### src/rtl/piso_serializer.sv
// Parallel-in serial-out feeder: takes a word over valid/ready, appends an
// optional even-parity bit and shifts the frame out one bit per clock.
module piso_serializer #(
  parameter int WIDTH     = 8,
  parameter bit MSB_FIRST = 1'b1,
  parameter bit PARITY_EN = 1'b1
) (
  input  logic             clk,
  input  logic             rst,
  input  logic [WIDTH-1:0] din,
  input  logic             din_valid,
  output logic             din_ready,
  output logic             sout,
  output logic             sout_valid,
  output logic             busy,
  output logic             done
);

  localparam int CNT_W = $clog2(WIDTH + 1);
  localparam logic [CNT_W-1:0] LAST_DATA = CNT_W'(WIDTH - 1);

  generate
    if (WIDTH < 2) begin : g_bad_width
      $error("piso_serializer: WIDTH must be at least 2");
    end
  endgenerate

  typedef enum logic [1:0] {
    IDLE   = 2'd0,
    SHIFT  = 2'd1,
    PARITY = 2'd2
  } state_e;

  state_e           state_q, state_d;
  logic [CNT_W-1:0] cnt_q, cnt_d;
  logic [WIDTH-1:0] shreg_q, shreg_d;
  logic             par_q, par_d;
  logic             sout_q, sout_d;
  logic             vld_q, vld_d;
  logic             busy_q, busy_d;

  logic             data_end;
  logic             last_bit;
  logic             ready;
  logic             accept;

  // Bit that goes on the line next, taken from the transmit end of the word.
  function automatic logic head_bit(input logic [WIDTH-1:0] w);
    return MSB_FIRST ? w[WIDTH-1] : w[0];
  endfunction

  function automatic logic [WIDTH-1:0] advance(input logic [WIDTH-1:0] w);
    logic [WIDTH-1:0] r;
    if (MSB_FIRST) r = {w[WIDTH-2:0], 1'b0};
    else           r = {1'b0, w[WIDTH-1:1]};
    return r;
  endfunction

  always_comb begin
    data_end = (state_q == SHIFT) && (cnt_q == LAST_DATA);
    last_bit = PARITY_EN ? (state_q == PARITY) : data_end;
    ready    = (state_q == IDLE) || last_bit;
    accept   = din_valid && ready;
  end

  always_ff @(posedge clk or negedge rst) begin
    if (!rst) begin
      state_q <= IDLE;
      cnt_q   <= '0;
      shreg_q <= '0;
      par_q   <= 1'b0;
      sout_q  <= 1'b0;
      vld_q   <= 1'b0;
      busy_q  <= 1'b0;
    end else begin
      state_q <= state_d;
      cnt_q   <= cnt_d;
      shreg_q <= shreg_d;
      par_q   <= par_d;
      sout_q  <= sout_d;
      vld_q   <= vld_d;
      busy_q  <= busy_d;
    end
  end

  always_comb begin
    state_d = state_q;
    unique case (state_q)
      IDLE: begin
        if (accept) state_d = SHIFT;
      end
      SHIFT: begin
        if (data_end) begin
          if (PARITY_EN)   state_d = PARITY;
          else if (accept) state_d = SHIFT;
          else             state_d = IDLE;
        end
      end
      PARITY: begin
        state_d = accept ? SHIFT : IDLE;
      end
      default: state_d = IDLE;
    endcase
  end

  // A frame end without a new accept returns the line to an all-zero idle.
  always_comb begin
    cnt_d   = cnt_q;
    shreg_d = shreg_q;
    par_d   = par_q;
    sout_d  = sout_q;
    vld_d   = vld_q;
    busy_d  = busy_q;
    if (accept) begin
      cnt_d   = '0;
      shreg_d = advance(din);
      par_d   = ^din;
      sout_d  = head_bit(din);
      vld_d   = 1'b1;
      busy_d  = 1'b1;
    end else if (last_bit) begin
      cnt_d   = '0;
      shreg_d = '0;
      par_d   = 1'b0;
      sout_d  = 1'b0;
      vld_d   = 1'b0;
      busy_d  = 1'b0;
    end else if (state_q == SHIFT) begin
      cnt_d = cnt_q + CNT_W'(1);
      if (data_end) begin
        sout_d = par_q;
      end else begin
        sout_d  = head_bit(shreg_q);
        shreg_d = advance(shreg_q);
      end
    end
  end

  always_comb begin
    din_ready  = ready;
    done       = last_bit;
    sout       = sout_q;
    sout_valid = vld_q;
    busy       = busy_q;
  end

  a_done_in_frame : assert property (@(posedge clk) disable iff (!rst) done |-> sout_valid);
  a_busy_tracks   : assert property (@(posedge clk) disable iff (!rst) busy == sout_valid);

endmodule

### config.mk
export PLATFORM = asap7
export DESIGN_NAME = piso_serializer
export DESIGN_NICKNAME = d
export VERILOG_FILES = /design/src/rtl/piso_serializer.sv
export SDC_FILE = /design/constraint.sdc
export NUM_CORES = 1
export LEC_CHECK = 0
export ABC_AREA = 1
export BUFFER_PORTS_ARGS = -buffer_cell BUFx4_ASAP7_75t_R
export CAP_MARGIN = 20
export CORE_UTILIZATION = 43
export CORNER = BC
export DETAILED_ROUTE_END_ITERATION = 8
export SYNTH_ARGS = -nofsm -noshare
export SYNTH_HDL_FRONTEND = slang
export SYNTH_SLANG_ARGS = --single-unit
### constraint.sdc
# times in ps, capacitances in fF
create_clock -name clk -period 235 [get_ports clk]
set_clock_uncertainty 10 [all_clocks]
set_input_delay 47 -clock clk [delete_from_list [all_inputs] [get_ports clk]]
set_output_delay 47 -clock clk [all_outputs]
set_load 5 [all_outputs]
# Word-level counts from Yosys, hierarchy flattened
# Index checks and enable logic that the tools add are counted.
[op_classes]
add_sub_neg = 1
n_eq_ne = 6
n_mux = 18
n_reduce_logical = 9
[op_table]
columns = ["cell", "n"]
rows = [
  ["8-bit two-way mux", 4],
  ["4-bit two-way mux", 3],
  ["1-bit two-way mux", 8],
  ["8-bit parity", 1],
  ["2-bit case mux with 3 select lines", 1],
  ["4-bit by 1-bit adder with 4-bit output (second input constant)", 1],
  ["4-bit by 3-bit equality test with 1-bit output (second input constant)", 1],
  ["2-bit two-way mux", 2],
  ["2-bit inequality test (second input constant)", 2],
  ["2-bit AND reduction", 2],
  ["3-bit by 2-bit inequality test with 1-bit output (second input constant)", 1],
  ["3-bit nonzero test", 1],
  ["2-bit by 1-bit equality test with 1-bit output (second input constant)", 1],
  ["2-bit equality test (second input constant)", 1],
  ["1-bit logical AND", 2],
  ["2-bit logical NOT", 1],
  ["2-bit nonzero test", 1],
  ["1-bit logical OR", 1],
]
[totals]
ff_bits = 17
output_inout_bits = 5
wordCells = 40

# Depth between registers and ports, before layout
# Gate-level depths: netlist of the first run.
[depth]
depth_word = 6
depth_mapped = 8
ltp_nobuf = 6

# Worst setup path after synthesis of the first run
# No wires, ideal clock.
[synth_path]
path_kind = "register -> register"
start = "reg state_q[0]"
end = "reg shreg_q[5]"
setup_ps = 15.3
arrival_ps = 172.2
required_ps = 209.7
path_slack_ps = 37.5
path_stages_with_launch = 8
path_buffers = 2
path_cell_list = "DFFASRHQNx1 -> NOR2x2 -> AND3x1 -> BUFx6f -> NOR2x2 -> BUFx12f -> NAND2x2 -> OAI21x1"
[synth_via]
elab_chain_cells = 5
elab_cells_between_ends = 11
cone_classes = "eq/ne (3); mux (2); reduce/logical (6)"
[synth_lines]
columns = ["element", "line", "rtl"]
rows = [
  ["start: declaration", "34", "state_e state_q, state_d;"],
  ["start signal: assignment", "76", "state_q <= state_d;"],
  ["2-bit equality test / 2-bit logical NOT (equally long branches)", "61, 62", ""],
  ["1-bit logical OR", "62", "ready = (state_q == IDLE) || last_bit;"],
  ["1-bit logical AND", "63", "accept = din_valid && ready;"],
  ["3-bit by 2-bit inequality test with 1-bit output (no line) / 3-bit nonzero test (equally long branches)", "-", ""],
  ["2-bit AND reduction (no line)", "-", ""],
  ["end signal: assignment", "78", "shreg_q <= shreg_d;"],
  ["end: declaration", "36", "logic [WIDTH-1:0] shreg_q, shreg_d;"],
]
# Several ways; a longest one is shown, not always the timed one.
# A chain may end at the register's enable or synchronous reset.

# Worst setup path after layout of the first run
[layout_path]
start = "reg state_q[0]"
end = "out done"
[layout_via]
elab_chain_cells = 1
[layout_lines]
columns = ["element", "line", "rtl"]
rows = [
  ["2-bit equality test", "61", "last_bit = PARITY_EN ? (state_q == PARITY) : data_end;"],
  ["end: declaration", "16", "output logic done"],
]
# No other way between the ends.

==> impl_metrics.ini, run 1 <==
[drt]
wire_per_inst_um = 1.39
dr.pass1.iters = 2
drc = 0
dr.max_layer_used = M5
routed-via-count = 897
detail_route.vias_per_cell = 5.34
final_antenna_net_count = 0
dr_wl_m3_um = 110
wl_m2_um = 93
wl_m4_um = 21
drt-total-wl_um = 234
drt_iter0_drc = 18

[die]
die_w_um = 7.78
design.core.area_um2 = 32.5
die_y_um = 7.78
initial_utilization = 0.442
io-pin-count = 16
rows = 21
dieArea_um2 = 60.5

[global_routing]
grt_max_degree = 17
grt_pass1_wl_um = 402
grtUsageTotal = 0.0539
grt_pass1_vias = 913
grt_overflow = 0

[final_layout]
multi_input_area_um2 = 6.87
final_nets = 139
final_cell_mix = DFFASRHQNx1, TIEHIx1, INVx1, BUFx4
n_fill_cell = 180
seq_area_um2 = 6.07
drive_gt1_frac = 0.278
n_antenna_cell = 0
area_delta_synth_final_pct = 20.9
final_cells = 168

[timing]
slew_violations = 0
min_period_ps = 204
rsz0062_at_grt = no
fmax_ghz = 4.90
hold_viol_final = 0
worst_pin_slew_ps = 64.8
finalSetupTns_ps = 0
fin_crit_sh = 0.868
maxSlewHeadroom = 0.798
setup_viol = 0

[power_and_ir_drop]
vdd_drop_max_mv = 13.9
p_leak_uw = 0.00817
total_power_uw = 588
power_density_mw_per_mm2 = 33900

[synthesis]
yosys.area.top_type_share = 0.423
ys_seq_area_frac = 0.423
synthesis.area_um2 = 14.3
avgSynthCellArea_um2 = 0.148
synth_top_area_cell = DFFASRHQNx1
ys_ff_latch = 16
synth_cell_types = 24
synthCells = 97
yosysWarnings = 1
synth.area.top_cells = DFFASRHQNx1, XOR2x2, OAI21x1, OAI22x1, NAND2x1

[critical_path]
arrival_ps = 147
cp_max_fo = 7
end_kind = output pin
worstPathRequired_ps = 178
path_class = reg -> out
crit_path_start_kind = flip-flop

[outcome]
status = complete, no violations

[clock_tree]
hold_buffers = 0
cts_setup_buffers = 0
clock_sinks = 16
clk_pin_slew_ps = 19
clkLatencyLatePin_ps = 31
ctsResizeCount = 0
clock-root-buffer = BUFx2
cts_inserted_buffers = 3
clk_path_buf_depth = 2
cts_tree = built
ctsHtreeMaxLevel = 1

[flow_run]
maxCapViolCount = 0

[place]
dp_cells = 165
hpwl_um = 194
io_buffers = 15
gp_congestion = 0.463

[hold_path]
worstHoldPathType = in -> async
-- state kept, by name, indices dropped and copies added (netlist names) --
signal,cells
shreg_q,7
cnt_q,4
state_q,2
busy,1
par_q,1
sout,1
-- power by group --
| part | switching (uW) | internal (uW) |
|---|---|---|
| Combinational | 200 | 133 |
| Clock | 30.6 | 17.4 |
| Sequential | 45.3 | 162 |
| Total | 276 | 312 |
-- final timing paths --
kind / to / depth (start not counted) / startpoint / slack [ps]
worst min register to register: shreg_q[5] / 1 / shreg_q[5] / 28
worst max register to register: shreg_q[6] / 5 / state_q[0] / 32
max in group asynchronous: cnt_q[3] / 1 / rst / 197
min in group clk: shreg_q[1] / 3 / din[0] / 24
worst max-delay path: done / 3 / state_q[0] / 31
worst min-delay path: sout / 1 / rst / 5
-- critical path, cell delays in order (launching register included) --
cell and delay, ps:
DFFASRHQNx1 63, INVx1 15, NOR2x1 12, BUFx4 25
-- final cells by class --
class,instances,share of cell area
multi-input combinational,60,0.396
sequential,16,0.350
timing repair buffer,15,0.0882
tap,42,0.0706
inverter,16,0.0429
tie,16,0.0403
clock buffer,3,0.0126
-- cell usage after synthesis (all sizes together) --
library cell and count:
INV 16, AND3 4, NAND2 10, TIEHI 1
OR4 2, AND2 2, NAND3 1, OAI21 8
DFFASRHQN 16, OR2 1, AOI21 4, OAI22 5
AO21 6, XOR2 6, OA21 1, AOI22 2
NOR2 8, BUF 4
-- cell families after synthesis --
kind of cell           Yosys count  synth area share
AO/OA/AOI/OAI                   26             0.212
XOR/XNOR                         6            0.0671
buffers and inverters           20            0.0955
flip-flops                      16             0.423
other                            1           0.00305
AND/OR/NAND/NOR                 28             0.199
-- layer usage --
layer  vias up  track usage
M4          12       0.0182
M1         354            -
M2         489        0.118
M6           0            0
M7           -            0
M3          42        0.107
M5           0       0.0218
-- through the flow --
step,utilization,hold slack (ps),setup WS [ps],cell area [um2]
after floorplan,-,20.1,37.5,15.0
after global placement,0.528,27.8,37.3,17.1
after detailed placement,0.528,28.2,35.1,17.1
after CTS,0.535,5.77,30.0,17.4
after global routing,0.535,5.66,24.8,17.4
final,0.535,5.46,31.0,17.4
(Power assumes the default switching activity.)
==> inputs of run 2 (changes only) <==
--- a/config.mk
+++ b/config.mk
@@ -6,11 +6,12 @@
 export NUM_CORES = 1
 export LEC_CHECK = 0
 export ABC_AREA = 1
-export BUFFER_PORTS_ARGS = -buffer_cell BUFx4_ASAP7_75t_R
 export CAP_MARGIN = 20
 export CORE_UTILIZATION = 43
 export CORNER = BC
 export DETAILED_ROUTE_END_ITERATION = 8
+export DONT_BUFFER_PORTS = 1
+export GPL_TIMING_DRIVEN = 1
 export SYNTH_ARGS = -nofsm -noshare
 export SYNTH_HDL_FRONTEND = slang
 export SYNTH_SLANG_ARGS = --single-unit
==> run 2 against run 1 <==
Worst setup slack better by 1.2 ps. Critical endpoint is now shreg_q[4]. Largest cell class unchanged. Power down 4.8%. Worst hold slack worse by 2.4 ps. Cell area down 7.9%. Non-clock buffer count down 13. First-iteration DRC count rose to 2.8 times the previous value. Core utilization down 4.2 points. Die area unchanged.
==> impl_metrics.ini, run 2 (synthesis results as in run 1) <==
[die]
design.core.area_um2 = 32.5
die_w_um = 7.78
initial_utilization = 0.442
io-pin-count = 16
die_y_um = 7.78
rows = 21
dieArea_um2 = 60.5

[critical_path]
worstPathRequired_ps = 252
crit_path_start_kind = flip-flop
arrival_ps = 220
cp_max_fo = 14
path_class = reg -> reg
end_kind = flip-flop

[power_and_ir_drop]
power_frac_comb = 0.548
power_density_mw_per_mm2 = 35000
clkPwrFrac = 0.086
switching_power_uw = 269
vdd_drop_max_mv = 15.6
swShare = 0.481
p_int_uw = 290
total_power_uw = 559
seqPwrFrac = 0.366
p_leak_uw = 0.00711

[timing]
min_period_ps = 203
fmax_ghz = 4.93
maxSlewHeadroom = 0.783
slew_violations = 0
worst_pin_slew_ps = 69.6
rsz0062_at_grt = no
hold_viol_final = 0
finalSetupTns_ps = 0
setup_viol = 0
fin_crit_sh = 0.863

[outcome]
status = complete, no violations

[clock_tree]
cts_tree = built
ctsResizeCount = 0
clk_pin_slew_ps = 20
cts_inserted_buffers = 3
clk_path_buf_depth = 2
clock_sinks = 16
cts_setup_buffers = 0
clock-root-buffer = BUFx2
ctsHtreeMaxLevel = 1
clkLatencyLatePin_ps = 31
hold_buffers = 1

[drt]
dr_wl_m3_um = 98
drc = 0
wl_m4_um = 20
wl_m2_um = 88
dr.pass1.iters = 2
drt-total-wl_um = 218
final_antenna_net_count = 0
wire_per_inst_um = 1.41
detail_route.vias_per_cell = 5.43
routed-via-count = 841
drt_iter0_drc = 50

[final_layout]
area_delta_synth_final_pct = 11.4
drive_gt1_frac = 0.195
final_nets = 126
seq_area_um2 = 6.07
n_antenna_cell = 0
top_register = shreg_q
multi_input_area_um2 = 6.87
final_cell_mix = DFFASRHQNx1, TIEHIx1, INVx1
reg.largest.list = shreg_q: 7 flops, cnt_q: 4 flops, state_q: 2 flops
fin_util = 0.492
largest_reg_flops = 7
n_fill_cell = 183

[place]
hpwl_um = 175
gp_congestion = 0.476
io_buffers = 0

[global_routing]
grt_max_degree = 17
grt_pass1_wl_um = 368
grtUsageTotal = 0.0502
grt_pass1_vias = 800
grt_overflow = 0

[flow_run]
maxCapViolCount = 0

[hold_path]
worstHoldPathType = in -> reg
-- run 2: power groups by stage --
stage / logic [uW] / registers (uW) / clock network (uW)
2_1_floorplan: 310 / 209 / 0
3_3_place_gp: 306 / 209 / 0
3_5_place_dp: 306 / 208 / 0
4_1_cts: 309 / 205 / 49.0
5_1_grt: 323 / 207 / 51.9
6_report: 307 / 205 / 47.9
-- run 2: worst max-delay path, stage by stage (launching register included) --
cell and delay [ps]:
DFFASRHQNx1 58, NOR2x1 28, AND3x1 32, NOR2x2 34, NAND2x1 22, OAI21x1 11
-- run 2: layout make-up --
class,instances,share of cell area
Sequential cell,16,0.380
Clock buffer,3,0.0137
Timing Repair Buffer,2,0.0100
Tie cell,16,0.0438
Tap cell,42,0.0766
Multi-Input combinational cell,60,0.430
Inverter,16,0.0465
-- run 2: metrics by stage --
| stage | setup WS [ps] | instance area [um2] | hold WS [ps] | cells |
|---|---|---|---|---|
| after floorplan | 37.5 | 15.0 | 20.1 | 112 |
| after global placement | 36.2 | 15.7 | 20.4 | 151 |
| after detailed placement | 36.9 | 15.7 | 20.4 | 151 |
| after CTS | 34.5 | 16.0 | 2.31 | 155 |
| after global routing | 24.5 | 16.0 | 1.43 | 155 |
| final | 32.2 | 16.0 | 3.05 | 155 |
-- run 2: per-layer routing --
metal / vias to the layer above / track usage / share of wire
M4: 11 / 0.0238 / 0.092
M5: 0 / 0.0240 / 0.046
M2: 464 / 0.117 / 0.40
M7: - / 0 / 0
M1: 328 / - / -
M6: 0 / 0 / 0
M3: 38 / 0.0857 / 0.45
-- run 2: final timing paths --
check | start | end | slack [ps] | cells after the start
max | cnt_q[0] | shreg_q[4] | 32 | 5
min | din[0] | shreg_q[1] | 3 | 2
max reg2reg | cnt_q[0] | shreg_q[4] | 32 | 5
min reg2reg | shreg_q[5] | shreg_q[5] | 28 | 1
max in group asynchronous | rst | shreg_q[7] | 195 | 1
min in group asynchronous | rst | busy | 10 | 1
==> inputs of run 3 (changes only) <==
--- a/config.mk
+++ b/config.mk
@@ -12,6 +12,7 @@
 export DETAILED_ROUTE_END_ITERATION = 8
 export DONT_BUFFER_PORTS = 1
 export GPL_TIMING_DRIVEN = 1
+export PLACE_DENSITY = 0.71
 export SYNTH_ARGS = -nofsm -noshare
 export SYNTH_HDL_FRONTEND = slang
 export SYNTH_SLANG_ARGS = --single-unit
==> run 3 against run 2 <==
Clock power is 46% higher. Routed wire length increased by 0.92%. Critical path type unchanged. Combinational power about the same. Power increased by 4.1%. Register-to-register slack about the same.
==> impl_metrics.ini, run 3 (synthesis results as in run 1) <==
[critical_path]
cpPeakStageDelay_ps = 59
cp_top_family = simple AND/OR/NAND/NOR gates
end_kind = flip-flop
worstPathRequired_ps = 253
cp_cell_sequence = NOR2x1 -> AND3x1 -> NOR2x2 -> NAND2x1 -> OAI21x1
cp_max_fo = 14
rr_worst_depth = 5
cp-startpoint = cnt_q[0]
path_depth = 5
regToRegStartpoint = cnt_q[0]
crit_path_start_kind = flip-flop
arrival_ps = 220
path_class = reg -> reg
crit_buf_inv = 0
slowest_stage = DFFASRHQNx1

[hold_path]
hold_depth = 2
hp-start = din[5]
worstHoldPathType = in -> reg

[global_routing]
grt_overflow = 0
grt_pass1_wl_um = 357
grt_max_degree = 17
grtUsageTotal = 0.0493
grt_pass1_vias = 816

[timing]
fmax_ghz = 4.96
maxSlewHeadroom = 0.783
setup_viol = 0
worst_pin_slew_ps = 69.5
min_period_ps = 202
rsz0062_at_grt = no
finalSetupTns_ps = 0
slew_violations = 0
hold_viol_final = 0
fin_crit_sh = 0.858

[die]
design.core.area_um2 = 32.5
initial_utilization = 0.442
io-pin-count = 16
rows = 21
dieArea_um2 = 60.5
die_y_um = 7.78
die_w_um = 7.78

[place]
io_buffers = 0
dp_cells = 151
placed_area_um2 = 15.7
gp_congestion = 0.471
hpwl_um = 177

[final_layout]
n_antenna_cell = 0
area_delta_synth_final_pct = 13.1
final_cells = 157
n_fill_cell = 187
reg.largest.list = shreg_q: 7 flops, cnt_q: 4 flops, state_q: 2 flops
final_nets = 127
final_cell_mix = DFFASRHQNx1, TIEHIx1, INVx1
top_register = shreg_q
final_area_um2 = 16.2
largest_reg_flops = 7
drive_gt1_frac = 0.209

[clock_tree]
clock_sinks = 16
ctsResizeCount = 0
clk_path_buf_depth = 2
ctsHtreeMaxLevel = 1
hold_buffers = 1
cts_inserted_buffers = 3
cts_tree = built
clk_pin_slew_ps = 21
cts_setup_buffers = 0
clkLatencyLatePin_ps = 33
clock-root-buffer = BUFx2

[power_and_ir_drop]
vdd_drop_max_mv = 13.7
power_density_mw_per_mm2 = 35900
p_leak_uw = 0.00731

[drt]
drt_iter0_drc = 14
wl_m4_um = 19
wl_m2_um = 76
wire_per_inst_um = 1.40
dr.pass1.iters = 2
drc = 0
detail_route.vias_per_cell = 5.39
dr_wl_m3_um = 112
drt-total-wl_um = 220
routed-via-count = 846
final_antenna_net_count = 0

[outcome]
status = complete, no violations

[flow_run]
maxCapViolCount = 0
==> run 3: power by group <==
part	switching (uW)	internal (uW)	total [uW]	leakage, uW
sequential	44.7	161	206	0.00179
clock	33.5	36.4	69.9	0.000283
combinational	195	111	306	0.00523
total	273	309	582	0.00731
==> run 3: stage by stage <==
| step | setup WS [ps] | hold slack [ps] | power [uW] | util |
|---|---|---|---|---|
| 5_1_grt | 28.2 | 2.13 | 603 | 0.500 |
| 4_1_cts | 35.0 | 0.636 | 585 | 0.498 |
| 3_3_place_gp | 39.4 | 20.4 | 511 | 0.483 |
| 2_1_floorplan | 37.5 | 20.1 | 519 | - |
| 3_5_place_dp | 37.3 | 20.3 | 515 | 0.483 |
| 6_report | 33.4 | 4.21 | 582 | 0.500 |
==> run 3: cell type report <==
class                   instances  area [um2]  area share
clock buffers                   4       0.394      0.0243
inverters                      16       0.744      0.0458
multi-input cells              60        6.87       0.423
flip-flops and latches         16        6.07       0.374
well taps                      42        1.22      0.0755
tie cells                      16       0.700      0.0431
repair buffers                  3       0.233      0.0144
==> run 3: worst register-to-register path: cells and delay by family, from the launching register on <==
family          cells  stage delay, ps
simple gates        4             118
flops               1              59
compound gates      1              10
==> run 3: layer usage <==
metal / share of wire / track usage
M2: 0.35 / 0.0996
M3: 0.51 / 0.0954
M4: 0.086 / 0.0245
M5: 0.050 / 0.0247
M6: 0 / 0
M7: 0 / 0
==> run 3: path summary, 6_finish.rpt <==
| kind | to | slack (ps) |
|---|---|---|
| max in group asynchronous | cnt_q[1] | 196 |
| min in group asynchronous | shreg_q[2] | 7 |
| max reg2reg | shreg_q[3] | 33 |
| max | shreg_q[3] | 33 |
| min reg2reg | shreg_q[5] | 29 |
| min | shreg_q[6] | 4 |
